[src/rtl/irq_ctl_if.sv]
// CPU data-bus view of the interrupt controller register block.
// The CPU side drives address/data/strobes; the controller returns the address hit and read data.
interface irq_ctl_if;
  logic [31:0] memAddr;
  logic [31:0] memWriteData;
  logic        MemRead;
  logic        MemWrite;
  logic        sel;
  logic [31:0] rdata;

  modport master (output memAddr, memWriteData, MemRead, MemWrite, input sel, rdata);
  modport slave  (input memAddr, memWriteData, MemRead, MemWrite, output sel, rdata);
endinterface

[src/rtl/irq_ctl.sv]
// Interrupt controller for the beta CPU: edge-latched pending bits, mask, fixed priority, EOI handshake.
// Optional macro IRQ_TIMER_EN adds a reloading down-counter as source index NSRC (TLOAD at offset 0x14).
module irq_ctl #(
  parameter int          NSRC      = 8,
  parameter logic [31:0] BASE_ADDR = 32'hFFFF_FF00
) (
  input  logic            clk,
  input  logic            reset,
  input  logic [NSRC-1:0] src,
  input  logic [31:0]     ia,
  irq_ctl_if.slave        bus,
  output logic            irq
);

`ifdef IRQ_TIMER_EN
  localparam int NW = NSRC + 1;
`else
  localparam int NW = NSRC;
`endif

  typedef enum logic [1:0] {IDLE = 2'd0, ASSERT = 2'd1, SERVICE = 2'd2} state_t;

  state_t          state, state_nx;
  logic [NW-1:0]   pending, mask, act, set_vec, w1c_clr, eoi_clr;
  logic [NSRC-1:0] src_q, rise;
  logic [3:0]      active_id;
  logic [4:0]      claim_id, eoi_id;
  logic            claim_valid, wr, eoi_wr, ack;
  logic [2:0]      offset;
  logic [31:0]     rdata_c;
  logic            unused_bits;

  assign bus.sel  = (bus.memAddr[31:5] == BASE_ADDR[31:5]);
  assign offset   = bus.memAddr[4:2];
  assign wr       = bus.MemWrite && bus.sel;
  assign eoi_wr   = wr && (offset == 3'd3);
  assign eoi_id   = bus.memWriteData[4:0];
  assign rise     = src & ~src_q;
  assign act      = pending & mask;
  assign irq      = (state == ASSERT);
  assign ack      = irq && !ia[31];

  assign unused_bits = ^{bus.memAddr[1:0], ia[30:0], bus.memWriteData[31:NW], claim_id[4]};

`ifdef IRQ_TIMER_EN
  logic [31:0] tload, tcnt;
  logic        tload_wr, timer_fire;

  assign tload_wr   = wr && (offset == 3'd5);
  assign timer_fire = !tload_wr && (tcnt == 32'd1);
  assign set_vec    = {timer_fire, rise};

  // Reload on the 1->0 step; a zero TLOAD reloads zero and the timer stays idle.
  always_ff @(posedge clk or posedge reset) begin
    if (reset) begin
      tload <= '0;
      tcnt  <= '0;
    end else if (tload_wr) begin
      tload <= bus.memWriteData;
      tcnt  <= bus.memWriteData;
    end else if (tcnt == 32'd1) begin
      tcnt <= tload;
    end else if (tcnt != 32'd0) begin
      tcnt <= tcnt - 32'd1;
    end
  end
`else
  assign set_vec = rise;
`endif

  always_comb begin
    claim_valid = 1'b0;
    claim_id    = '0;
    for (int i = NW - 1; i >= 0; i--) begin
      if (act[i]) begin
        claim_valid = 1'b1;
        claim_id    = 5'(i);
      end
    end
  end

  always_comb begin
    w1c_clr = '0;
    eoi_clr = '0;
    for (int i = 0; i < NW; i++) begin
      w1c_clr[i] = wr && (offset == 3'd0) && bus.memWriteData[i];
      eoi_clr[i] = eoi_wr && (eoi_id == 5'(i));
    end
  end

  // A new edge in the same cycle as a software clear keeps the bit pending.
  always_ff @(posedge clk or posedge reset) begin
    if (reset) begin
      pending   <= '0;
      mask      <= '0;
      src_q     <= '0;
      active_id <= '0;
    end else begin
      src_q   <= src;
      pending <= (pending & ~w1c_clr & ~eoi_clr) | set_vec;
      if (wr && (offset == 3'd1))
        mask <= bus.memWriteData[NW-1:0];
      if ((state == ASSERT) && ack)
        active_id <= claim_id[3:0];
    end
  end

  always_ff @(posedge clk or posedge reset) begin
    if (reset)
      state <= IDLE;
    else
      state <= state_nx;
  end

  always_comb begin
    state_nx = state;
    case (state)
      IDLE:    if (claim_valid) state_nx = ASSERT;
      ASSERT:  if (ack) state_nx = SERVICE;
               else if (!claim_valid) state_nx = IDLE;
      SERVICE: if (eoi_wr) state_nx = IDLE;
      default: state_nx = IDLE;
    endcase
  end

  always_comb begin
    rdata_c = '0;
    if (bus.sel && bus.MemRead) begin
      case (offset)
        3'd0: rdata_c = 32'(pending);
        3'd1: rdata_c = 32'(mask);
        3'd2: rdata_c = {claim_valid, 26'd0, claim_id};
        3'd4: rdata_c = {26'd0, state, active_id};
`ifdef IRQ_TIMER_EN
        3'd5: rdata_c = tload;
`endif
        default: rdata_c = '0;
      endcase
    end
  end

  assign bus.rdata = rdata_c;

endmodule

[src/flat_wrapper.sv]
// flat-port wrapper written by rule: the top's interface ports become plain ports
module irq_ctl_flat 
#(
  parameter int          NSRC      = 8,
  parameter logic [31:0] BASE_ADDR = 32'hFFFF_FF00
)
  (clk, reset, src, ia, irq, bus_memAddr, bus_memWriteData, bus_MemRead, bus_MemWrite, bus_sel, bus_rdata);
  irq_ctl_if bus_i ();
  input  logic clk;
  input  logic reset;
  input  logic [NSRC-1:0] src;
  input  logic [31:0] ia;
  output logic irq;
  input wire logic [$bits(bus_i.memAddr)-1:0] bus_memAddr;
  input wire logic [$bits(bus_i.memWriteData)-1:0] bus_memWriteData;
  input wire logic [$bits(bus_i.MemRead)-1:0] bus_MemRead;
  input wire logic [$bits(bus_i.MemWrite)-1:0] bus_MemWrite;
  output wire logic [$bits(bus_i.sel)-1:0] bus_sel;
  output wire logic [$bits(bus_i.rdata)-1:0] bus_rdata;
  assign bus_i.memAddr = bus_memAddr;
  assign bus_i.memWriteData = bus_memWriteData;
  assign bus_i.MemRead = bus_MemRead;
  assign bus_i.MemWrite = bus_MemWrite;
  assign bus_sel = bus_i.sel;
  assign bus_rdata = bus_i.rdata;
  irq_ctl #(.NSRC(NSRC), .BASE_ADDR(BASE_ADDR)) u_core (.clk(clk), .reset(reset), .src(src), .ia(ia), .bus(bus_i), .irq(irq));
endmodule
[config.mk]
export PLATFORM = ihp-sg13g2
export DESIGN_NAME = irq_ctl_flat
export DESIGN_NICKNAME = d
export VERILOG_FILES = /design/src/rtl/irq_ctl_if.sv /design/src/rtl/irq_ctl.sv /design/src/flat_wrapper.sv
export SDC_FILE = /design/constraint.sdc
export NUM_CORES = 1
export LEC_CHECK = 0
export ABC_AREA = 1
export CORE_MARGIN = 20
export CORE_UTILIZATION = 49
export DETAILED_ROUTE_END_ITERATION = 8
export DONT_BUFFER_PORTS = 1
export PLACE_DENSITY = 0.66
export SLEW_MARGIN = 10
export SYNTH_ARGS = -nofsm -noshare
export SYNTH_HDL_FRONTEND = slang
export SYNTH_SLANG_ARGS = --single-unit
export TNS_END_PERCENT = 30
[constraint.sdc]
create_clock -name clk -period 3 [get_ports clk]
set_input_delay 0.6 -clock clk [delete_from_list [all_inputs] [get_ports clk]]
set_output_delay 0.6 -clock clk [all_outputs]
set_load 0.01 [all_outputs]
### Yosys cells after proc, flatten, opt, wreduce, memory -nomap -nowiden

Cells that the tools add are included.

| storage, ports and cells | value |
|---|---|
| bits in registers | 30 |
| output and inout port bits | 34 |

| operators by class | value |
|---|---|
| equal/unequal tests | 17 |
| mux-type cells | 23 |
| bitwise gates (word level) | 8 |
| reduce and logical (&&, ||, !) cells | 28 |

Operators with widths:

| kind | number |
|---|---|
| 32-bit case mux with 4 select lines | 1 |
| 8-bit bitwise AND | 4 |
| 32-bit two-way mux | 1 |
| 27-bit equality test (second input constant) | 1 |
| 3-bit two-way mux | 8 |
| 8-bit inverter | 3 |
| 1-bit logical AND | 23 |
| 5-bit by 3-bit equality test with 1-bit output (second input constant) | 4 |
| 5-bit by 2-bit equality test with 1-bit output (second input constant) | 2 |
| 1-bit two-way mux | 8 |
| 2-bit two-way mux | 4 |
| 8-bit bitwise OR | 1 |
| 3-bit by 2-bit equality test with 1-bit output (second input constant) | 2 |
| 2-bit case mux with 3 select lines | 1 |
| 5-bit by 1-bit equality test with 1-bit output (second input constant) | 1 |
| 5-bit zero test | 1 |
| 2-bit by 1-bit != test with 1-bit output (second input constant) | 2 |
| 3-bit by 1-bit equality test with 1-bit output (second input constant) | 1 |
| 3-bit equality test (second input constant) | 1 |
| 3-bit zero test | 1 |
| 3-bit != test (second input constant) | 1 |
| 3-bit AND reduction | 1 |
| 2-bit by 1-bit equality test with 1-bit output (second input constant) | 1 |
| 2-bit equality test (second input constant) | 1 |
| 2 further kinds | 2 |

### Logic depth before layout (Yosys ltp)

Gate-level depths: netlist of the first run.

| logic depth | value |
|---|---|
| depth in word-level cells | 12 |
| depth in mapped cells | 10 |
| depth with buffers taken out | 10 |

### Worst setup path before layout of the first run

No wires, ideal clock.

| timing | value |
|---|---|
| kind | in2out |
| start | input bus_memAddr[22] |
| end | output bus_rdata[0] |
| data arrival time | 1.305 ns |
| data required time | 2.400 ns |
| setup slack | 1.095 ns |
| stages on the path | 9 |
| buffers on the path | 1 |
| path through | nand2_2 > nor2_2 > inv_1 > nor3_1 > nand3_1 > buf_1 > nor2_1 > nand3_1 > nand2_1 |

| between the ends | value |
|---|---|
| longest elaborated chain between the ends | 3 |

RTL lines:

| element | RTL line | source |
|---|---|---|
| start: declaration | flat_wrapper.sv:14 | `input wire logic [$bits(bus_i.memAddr)-1:0] bus_memAddr;` |
| 27-bit equality test | irq_ctl.sv:33 | `assign bus.sel = (bus.memAddr[31:5] == BASE_ADDR[31:5]);` |
| 1-bit logical AND | irq_ctl.sv:128 | `if (bus.sel && bus.MemRead) begin` |
| 32-bit two-way mux | irq_ctl.sv:128 |  |
| end: declaration | flat_wrapper.sv:19 | `output wire logic [$bits(bus_i.rdata)-1:0] bus_rdata;` |

No other way between the ends.

### Worst setup path in the final report of the first run

Ends and elaborated chain as after synthesis.

==> metrics.cfg, run 1 <==
[grt]
grt-ovfl-total=0
globalRouteTotalUtil=0.05998
grt_antenna_before_repair=0
first_pass_grt_wire_length_um=9705
grt_pass1_vias=1489
grt_max_degree=9

[min_path]
min-delay-path-class=flip-flop to flip-flop
timing.hold.worst.start=u_core.src_q[7]
instance_count_along_the_most_critical_hold_path=2
hold-path-endpoint=u_core.pending[7]

[detailed_routing]
drcViolationCount=0
firstDrtPassIters=4
routed_wire_length_per_instance_um=24.16
via_count=1426
route.antenna.remaining_nets=0
via_per_inst=5.341
drt-initial-drc-count=54
wirelength_um=6450

[timing]
grt_setup_unrepaired=no
final_min_period_over_clock_period=0.7115
final.setup.tns_ns=0
timing_max_transition_violations_final=0
report.final.hold_viol_count=0
worst-slew-pin-transition_ns=0.4431
period_needed_ns=2.134
fanout_violations=0
setup_viol=0
achievable-frequency_mhz=468.5
clock_skew_ns=0.004722
relSlewSlack=0.8233

[finish]
final_layout_size_suffix_gt1_frac=0.1311
nNetsFinal=374
mostFrequentLayoutCell=sg13g2_nand2_1
fin_cells=267
area_growth_pct=5.200
n_antenna_cell=0
most-common-layout-cells=sg13g2_nand2_1 (50), sg13g2_inv_1 (29), sg13g2_dfrbpq_1 (29), sg13g2_tielo (23), sg13g2_nand3_1 (16)

[worst_setup_path]
critical_path.max_fanout=5
timing.critical_path.required_ns=2.40
timing.rr.end=u_core.active_id[0]
critPathKind=input pin to output port
critical_path.reg2reg.startpoint=u_core.pending[7]
kind_of_start_point_of_the_critical_path=input pin
worst-r2r-setup-slack_ns=2.13
reg2regPathDepth=8
cp-end-kind=output port
worst_path_arrival_ns=1.53

[power]
power_per_cell_area_nw_per_um2=212.1
vdd_ir_drop_max_uv=1933
leakage_nw=195.2
part_of_the_power_in_combinational_logic=0.047
power.sequential.fraction=0.682
switching_power_mw=0.1145
power.share.switching=0.1532
power.clock.fraction=0.271
cell_internal_pwr_mw=0.6327

[logic_synthesis]
syn_area_per_cell_um2=13.34
yosys_register_bits=29
ys.warnings.count=1
postSynthCellCount=251
yosysUniqueCellTypes=25
cell_area_after_synthesis_um2=3349
seq_area_frac_synth=0.4242

[run_status]
outcome=complete, no violations

[placement]
place_congestion=0.5950
io_buffer_count=0
placedCellCount=255
dp_hpwl_um=5640

[floorplan]
floorplan.initialDensity=0.5141
chipHeight_um=122.7
die_width_um=122.7
nWellTaps=0
coreArea_um2=6516
die-area_um2=15050
rows=21
design.portCount=142

[cts]
clock_latency_ns=0.21
cts_num_sinks=29
cts-buffers-inserted=9
ctsRootBufferMaster=sg13g2_buf_4
tritoncts=built
clock_slew_seen_by_the_registers_of_the_worst_setup_and_hold_paths_ns=0.04
cts_buffer_depth=2
cts-resized-gates=0
number_of_h_tree_levels=3
post_cts.repair.setup_buffers=0
post_cts_hold_buffer_count=0

[job]
cap_violations=0

==> area by class of cell <==
type,count,area [um2]
fillers,400,2992
multi-input cells,167,1571
flip-flops and latches,29,1421
inverters,29,166.9
tie cells,23,166.9
clock buffers,9,130.6
repair buffers,7,50.80
clock inverters,3,16.33
==> cells by family after synthesis <==
family / synth area share
buffers and inverters: 0.1046
other: 0.002167
AO/OA/AOI/OAI: 0.06985
flip-flops: 0.4242
AND/OR/NAND/NOR: 0.3505
multiplexers: 0.04876
==> stage by stage <==
| step | power (mW) | area [um2] | hold WS, ns | utilization | setup slack (ns) |
|---|---|---|---|---|---|
| 2_1_floorplan | 0.5486 | 3509 | 0.2715 | - | 1.095 |
| 3_3_place_gp | 0.5484 | 3377 | 0.2911 | 0.5182 | 0.8594 |
| 3_5_place_dp | 0.5487 | 3377 | 0.2909 | 0.5182 | 0.8539 |
| 4_1_cts | 0.7518 | 3524 | 0.3048 | 0.5408 | 0.8513 |
| 5_1_grt | 0.7733 | 3524 | 0.3229 | 0.5408 | 0.7320 |
| 6_report | 0.7474 | 3524 | 0.3049 | 0.5408 | 0.8656 |
==> routing by layer <==
metal	vias to the layer above	wire length, um	global-route usage
Metal5	-	0	0
Metal3	13	3211	0.1082
Metal4	0	56	0
Metal1	813	-	-
Metal2	600	3182	0.1344
==> how the worst max path moves through the flow <==
stage,slack [ns],start,cells past startpoint,end
after floorplan,1.10,bus_memAddr[22],9,bus_rdata[0]
after global placement,0.86,bus_memAddr[22],9,bus_rdata[0]
after detailed placement,0.85,bus_memAddr[22],9,bus_rdata[0]
after CTS,0.85,bus_memAddr[22],9,bus_rdata[0]
after global routing,0.73,bus_memAddr[22],9,bus_rdata[0]
final,0.87,bus_memAddr[22],9,bus_rdata[0]
==> cells in the mapped netlist <==
| library cell | count | share of area |
|---|---|---|
| sg13g2_nand2_1 | 50 | 0.11 |
| sg13g2_dfrbpq_1 | 29 | 0.42 |
| sg13g2_inv_1 | 26 | 0.042 |
| sg13g2_buf_1 | 24 | 0.052 |
| sg13g2_nand3_1 | 16 | 0.043 |
| sg13g2_nor2_1 | 14 | 0.030 |
| sg13g2_nand2_2 | 11 | 0.036 |
| sg13g2_o21ai_1 | 10 | 0.027 |
| sg13g2_a21oi_1 | 9 | 0.024 |
| sg13g2_mux2_1 | 9 | 0.049 |
| sg13g2_nand2b_1 | 8 | 0.022 |
| sg13g2_nor2_2 | 8 | 0.026 |
| sg13g2_nor2b_1 | 8 | 0.022 |
| sg13g2_nand4_1 | 6 | 0.020 |
| sg13g2_and2_1 | 4 | 0.011 |
| sg13g2_nor3_1 | 4 | 0.011 |
| sg13g2_a22oi_1 | 3 | 0.0097 |
| sg13g2_nor3_2 | 3 | 0.015 |
| sg13g2_a221oi_1 | 2 | 0.0087 |
| sg13g2_inv_2 | 2 | 0.0043 |
| sg13g2_and3_1 | 1 | 0.0038 |
| sg13g2_buf_2 | 1 | 0.0027 |
| sg13g2_inv_4 | 1 | 0.0033 |
| sg13g2_nor2b_2 | 1 | 0.0038 |
| sg13g2_tielo | 1 | 0.0022 |
==> critical path, cell delays in order <==
cell and delay [ns]:
sg13g2_nand2_2 0.04, sg13g2_nor2_2 0.06, sg13g2_inv_1 0.04, sg13g2_nor3_1 0.15
sg13g2_nand3_1 0.20, sg13g2_buf_1 0.17, sg13g2_nor2_1 0.10, sg13g2_nand3_1 0.09
sg13g2_nand2_1 0.08
==> flip-flops by register name (all words and copies together) (netlist names) <==
register / flops
u_core.src_q: 8
u_core.state: 2
u_core.mask: 8
u_core.pending: 8
u_core.active_id: 3
==> power by group through the flow <==
stage | sequential, mW | clock (mW) | combinational, mW
global route | 0.510 | 0.224 | 0.0398
floorplan | 0.515 | 0 | 0.0340
detailed placement | 0.515 | 0 | 0.0337
finish | 0.510 | 0.202 | 0.0349
global placement | 0.515 | 0 | 0.0335
CTS | 0.510 | 0.208 | 0.0338
No activity file was read; power rests on OpenSTA's default activity.
==> inputs of run 2 (changes only) <==
--- a/config.mk
+++ b/config.mk
@@ -10,7 +10,7 @@
 export CORE_UTILIZATION = 49
 export DETAILED_ROUTE_END_ITERATION = 8
 export DONT_BUFFER_PORTS = 1
-export PLACE_DENSITY = 0.66
+export PLACE_DENSITY = 0.68
 export SLEW_MARGIN = 10
 export SYNTH_ARGS = -nofsm -noshare
 export SYNTH_HDL_FRONTEND = slang
==> constraint.sdc (replaced) <==
create_clock -name clk -period 1.8 [get_ports clk]
set_input_delay 0.36 -clock clk [delete_from_list [all_inputs] [get_ports clk]]
set_output_delay 0.36 -clock clk [all_outputs]
set_load 0.01 [all_outputs]
==> metrics.cfg, run 2 (synthesis results as in run 1) <==
[run_status]
outcome=complete, no violations

[timing]
period_needed_ns=1.599
setup_viol=0  ; unchanged
hold_ws_ns=0.1627  ; -0.1422 ns
grt_setup_unrepaired=no
clock_skew_ns=0.004543  ; -0.0001790 ns
report.final.hold_viol_count=0  ; unchanged
achievable-frequency_mhz=625.3
final_min_period_over_clock_period=0.8885
final.setup.tns_ns=0  ; unchanged
worst-slew-pin-transition_ns=0.3365  ; -0.1066 ns
relSlewSlack=0.8658  ; +0.04251
fanout_violations=0  ; unchanged
worst_path_setup_slack_after_routing_ns=0.2006  ; -0.6650 ns
timing_max_transition_violations_final=0  ; unchanged

[finish]
most-common-layout-cells=sg13g2_nand2_1 (50), sg13g2_inv_1 (29), sg13g2_dfrbpq_1 (29), sg13g2_tielo (23), sg13g2_nand3_1 (16)
area_growth_pct=5.417
layout.cell_area.non_filler_um2=3531  ; +0.21%
final_layout_size_suffix_gt1_frac=0.1306  ; -0.0004891
fin_cells=268  ; +0.37%
mostFrequentLayoutCell=sg13g2_nand2_1
post-route-util=0.5419  ; +0.001114
n_antenna_cell=0  ; unchanged
reg.largest.list=u_core.mask: 8 flops, u_core.pending: 8 flops, u_core.src_q: 8 flops
nNetsFinal=375  ; +0.27%

[placement]
instance_area_after_placement_um2=3384  ; +0.22%
io_buffer_count=0  ; unchanged
dp_hpwl_um=5658  ; +0.33%
place_ws_ns=0.1952  ; -0.6587 ns
placedCellCount=256  ; +0.39%
place_congestion=0.6038  ; +1.5%

[worst_setup_path]
slowest_stage=sg13g2_nand3_1
cp-end-kind=output port
worst_path_arrival_ns=1.24  ; -0.29 ns
crit_chain=nand2_2 > nor2_2 > inv_1 > nor3_1 > nand3_1 > nor2_1 > nand3_1 > nand2_1
critical_path.max_fanout=6  ; +1
critPathKind=input pin to output port
kind_of_start_point_of_the_critical_path=input pin
timing.critical_path.required_ns=1.44  ; -0.96 ns
critical_path.most_common_cell=sg13g2_nand3_1
critPathMaxStageDelay_ns=0.27  ; +0.07 ns

[cts]
clock_latency_ns=0.22  ; about the same
tritoncts=built
number_of_h_tree_levels=3  ; unchanged
cts_buffer_depth=2  ; unchanged
ctsRootBufferMaster=sg13g2_buf_4
post_cts_hold_buffer_count=0  ; unchanged
clock_slew_seen_by_the_registers_of_the_worst_setup_and_hold_paths_ns=0.04  ; about the same
cts-buffers-inserted=9  ; unchanged
post_cts.repair.setup_buffers=0  ; unchanged
cts_num_sinks=29  ; unchanged
cts-resized-gates=0  ; unchanged

[detailed_routing]
drt-initial-drc-count=72  ; +33%
wirelength_um=6682  ; +3.6%
routed_wire_length_per_instance_um=24.93  ; +3.2%
drcViolationCount=0  ; unchanged
via_count=1436  ; +0.70%
route.antenna.remaining_nets=0  ; unchanged
firstDrtPassIters=4  ; unchanged
via_per_inst=5.358  ; +0.33%

[power]
power_per_cell_area_nw_per_um2=354.7  ; +67%
vdd_ir_drop_max_uv=10460  ; +440%
leakage_nw=196.9  ; +0.87%
totalPowerFinal_mw=1.252  ; +68%

[grt]
grt.metal2_usage=0.1582  ; +0.02379
gr-usage-metal3=0.1054  ; -0.002779
first_pass_grt_wire_length_um=10430  ; +7.4%
grt_pass1_vias=1521  ; +2.1%
grt_use_metal4=0  ; unchanged
globalRouteTotalUtil=0.06430  ; +0.004322
grt-ovfl-total=0  ; unchanged
grt_antenna_before_repair=0  ; unchanged
globalRoute.busiestLayer=Metal2
grt_max_degree=9  ; unchanged

[floorplan]
chipHeight_um=122.7  ; unchanged
rows=21  ; unchanged
design.portCount=142  ; unchanged
nWellTaps=0  ; unchanged
coreArea_um2=6516  ; unchanged
die_width_um=122.7  ; unchanged
floorplan.initialDensity=0.5141  ; unchanged
die-area_um2=15050  ; unchanged

[job]
cap_violations=0  ; unchanged

[min_path]
min-delay-path-class=input pin to flip-flop

-- run 2: cell count changes in the layout (fill, tap and decap cells not counted) --
cell / before / now
sg13g2_buf_1: 7 / 8
-- run 2: power by group --
group | internal (mW) | switching, mW
combinational | 0.0192 | 0.0391
clock | 0.187 | 0.157
sequential | 0.848 | 0.00198
total | 1.05 | 0.198
-- run 2: worst paths after layout --
check                           slack (ns)                  end  depth (start not counted)           startpoint
worst min-delay path                  0.16      u_core.src_q[7]                          0               src[7]
worst max-delay path                  0.20         bus_rdata[0]                          8      bus_memAddr[22]
worst min register to register        0.30  u_core.active_id[0]                          2  u_core.active_id[0]
worst max register to register        0.91  u_core.active_id[2]                          3      u_core.state[0]
min in group asynchronous             0.42       u_core.mask[2]                          1                reset
max in group asynchronous             1.09  u_core.active_id[0]                          2                reset
-- run 2: area by class of cell --
cell class	instances	area (um2)
Fill cell	387	2985
Timing Repair Buffer	8	58.06
Clock inverter	3	16.33
Tie cell	23	166.9
Clock buffer	9	130.6
Sequential cell	29	1421
Multi-Input combinational cell	167	1571
Inverter	29	166.9
-- run 2: layer usage --
| layer | wire length [um] | vias to the layer above |
|---|---|---|
| Metal2 | 3367 | 615 |
| Metal4 | 25 | 0 |
| Metal3 | 3289 | 5 |
| Metal1 | - | 816 |
| Metal5 | 0 | - |
-- run 2: critical path, delay by kind of cell --
family        cells  cell delay, ns
buf+inv           1            0.04
simple gates      7            0.85
==> inputs of run 3 (changes only) <==
--- a/config.mk
+++ b/config.mk
@@ -6,7 +6,7 @@
 export NUM_CORES = 1
 export LEC_CHECK = 0
 export ABC_AREA = 1
-export CORE_MARGIN = 20
+export CORE_MARGIN = 25
 export CORE_UTILIZATION = 49
 export DETAILED_ROUTE_END_ITERATION = 8
 export DONT_BUFFER_PORTS = 1
==> constraint.sdc (replaced) <==
create_clock -name clk -period 1.8 [get_ports clk]
set_input_delay 0.09 -clock clk [delete_from_list [all_inputs] [get_ports clk]]
set_output_delay 0.09 -clock clk [all_outputs]
set_load 0.01 [all_outputs]
==> metrics.cfg, run 3 (synthesis results as in run 1) <==
[run_status]
outcome=complete, no violations

[timing]
timing_max_transition_violations_final=0  ; unchanged
final_min_period_over_clock_period=0.6531  ; -0.2355
setup_viol=0  ; unchanged
worst-slew-pin-transition_ns=0.3294  ; -0.007098 ns
report.final.hold_viol_count=0  ; unchanged
final.setup.tns_ns=0  ; unchanged
relSlewSlack=0.8686  ; +0.002830
grt_setup_unrepaired=no
fanout_violations=0  ; unchanged
period_needed_ns=1.176  ; -0.4238 ns
achievable-frequency_mhz=850.7  ; +36%
clock_skew_ns=0.005002  ; +0.0004586 ns

[floorplan]
rows=21  ; unchanged
die-area_um2=17600  ; +17%
chipHeight_um=132.7  ; +8.2%
design.portCount=142  ; unchanged
floorplan.initialDensity=0.5141  ; unchanged
nWellTaps=0  ; unchanged
die_width_um=132.7  ; +8.2%
coreArea_um2=6516  ; unchanged

[worst_setup_path]
critPathKind=input pin to output port
critical_path.max_fanout=6  ; unchanged
timing.critical_path.required_ns=1.71  ; +0.27 ns
cp-end-kind=output port
worst_path_arrival_ns=1.09  ; -0.15 ns
kind_of_start_point_of_the_critical_path=input pin

[power]
power.share.switching=0.1568  ; -0.001275
switching_power_mw=0.1997  ; +0.83%
power_per_cell_area_nw_per_um2=335.7  ; -5.4%
cell_internal_pwr_mw=1.073  ; +1.8%
power.sequential.fraction=0.668  ; -0.011
leakage_nw=186.7  ; -5.2%
part_of_the_power_in_combinational_logic=0.065  ; +0.018
power.clock.fraction=0.267  ; -0.008
vdd_ir_drop_max_uv=2149  ; -79%

[detailed_routing]
drcViolationCount=0  ; unchanged
firstDrtPassIters=4  ; unchanged
via_count=1533  ; +6.8%
route.antenna.remaining_nets=0  ; unchanged
wirelength_um=7397  ; +11%
routed_wire_length_per_instance_um=26.05  ; +4.5%
drt-initial-drc-count=67  ; -6.9%
via_per_inst=5.398  ; +0.74%

[placement]
placedCellCount=256  ; unchanged
io_buffer_count=0  ; unchanged
instance_area_after_placement_um2=3384  ; unchanged
dp_hpwl_um=6232  ; +10%
place_congestion=0.5847  ; -3.2%

[cts]
post_cts_hold_buffer_count=15  ; +15
number_of_h_tree_levels=3  ; unchanged
ctsRootBufferMaster=sg13g2_buf_4
cts_num_sinks=29  ; unchanged
clock_latency_ns=0.22  ; about the same
post_cts.repair.setup_buffers=0  ; unchanged
clock_slew_seen_by_the_registers_of_the_worst_setup_and_hold_paths_ns=0.04  ; about the same
cts-buffers-inserted=9  ; unchanged
cts-resized-gates=0  ; unchanged
cts_buffer_depth=2  ; unchanged
tritoncts=built

[job]
cap_violations=0  ; unchanged

[grt]
grt_max_degree=9  ; unchanged
first_pass_grt_wire_length_um=10990  ; +5.4%
grt-ovfl-total=0  ; unchanged
grt_antenna_before_repair=0  ; unchanged
globalRouteTotalUtil=0.05798  ; -0.006319
grt_pass1_vias=1652  ; +8.6%

[min_path]
min-delay-path-class=input pin to flip-flop

[finish]
fin_cells=284  ; +6.0%
layout.cell_area.non_filler_um2=3792  ; +7.4%
n_antenna_cell=0  ; unchanged
area_growth_pct=13.22
mostFrequentLayoutCell=sg13g2_nand2_1
nNetsFinal=391  ; +4.3%
post-route-util=0.5820  ; +0.04010
final_layout_size_suffix_gt1_frac=0.1232  ; -0.007358
most-common-layout-cells=sg13g2_nand2_1 (50), sg13g2_inv_1 (29), sg13g2_dfrbpq_1 (29), sg13g2_tielo (23)
reg.largest.list=u_core.mask: 8 flops, u_core.pending: 8 flops, u_core.src_q: 8 flops
n_fill_cell=365  ; -5.7%

==> run 3: area by class of cell <==
type | instances | area (um2) | share of cell area
multi-input cells | 167 | 1571 | 0.4144
tie cells | 23 | 166.9 | 0.04402
clock buffers | 9 | 130.6 | 0.03445
flip-flops and latches | 29 | 1421 | 0.3746
repair buffers | 24 | 319.3 | 0.08421
clock inverters | 3 | 16.33 | 0.004306
inverters | 29 | 166.9 | 0.04402
==> run 3: worst max-delay path, stage by stage <==
cell and delay, ns:
sg13g2_nand2_2 0.04, sg13g2_nor2_2 0.07, sg13g2_inv_1 0.04, sg13g2_nor3_1 0.15, sg13g2_nand3_1 0.27, sg13g2_buf_1 0.17
sg13g2_nor2_1 0.09, sg13g2_nand3_1 0.09, sg13g2_nand2_1 0.09
==> run 3: power by group through the flow <==
stage	sequential, mW	clock [mW]	combinational [mW]
after floorplan	0.858	0	0.0567
after global placement	0.858	0	0.0561
after detailed placement	0.858	0	0.0568
after CTS	0.850	0.349	0.0783
after global routing	0.850	0.383	0.0926
final	0.850	0.340	0.0829
==> run 3: worst paths after layout <==
| check | start | end | slack, ns | depth (start not counted) |
|---|---|---|---|---|
| max | bus_memAddr[22] | bus_rdata[0] | 0.62 | 9 |
| min in group asynchronous | reset | u_core.src_q[6] | 0.04 | 1 |
| min reg2reg | u_core.active_id[0] | u_core.active_id[0] | 0.30 | 2 |
| max reg2reg | u_core.state[0] | u_core.active_id[2] | 0.92 | 3 |
| max in group asynchronous | reset | u_core.state[0] | 1.23 | 3 |
| min | bus_memWriteData[7] | u_core.pending[7] | 0.02 | 3 |
==> run 3: routing by layer <==
metal | vias to the layer above | GRT usage | wire length [um]
Metal1 | 845 | - | -
Metal2 | 673 | 0.1345 | 3765
Metal3 | 13 | 0.1009 | 3595
Metal4 | 2 | 0 | 29
Metal5 | - | 0 | 7
==> run 3: stage by stage <==
| stage | hold WS [ns] | worst slack (ns) | total power, mW |
|---|---|---|---|
| 5_1_grt | 0.007914 | 0.4701 | 1.325 |
| 3_5_place_dp | 0.1227 | 0.5880 | 0.9150 |
| 2_1_floorplan | 0.1222 | 0.8444 | 0.9143 |
| 4_1_cts | 0.005960 | 0.5866 | 1.277 |
| 6_report | 0.02177 | 0.6245 | 1.273 |
| 3_3_place_gp | 0.1227 | 0.5946 | 0.9142 |
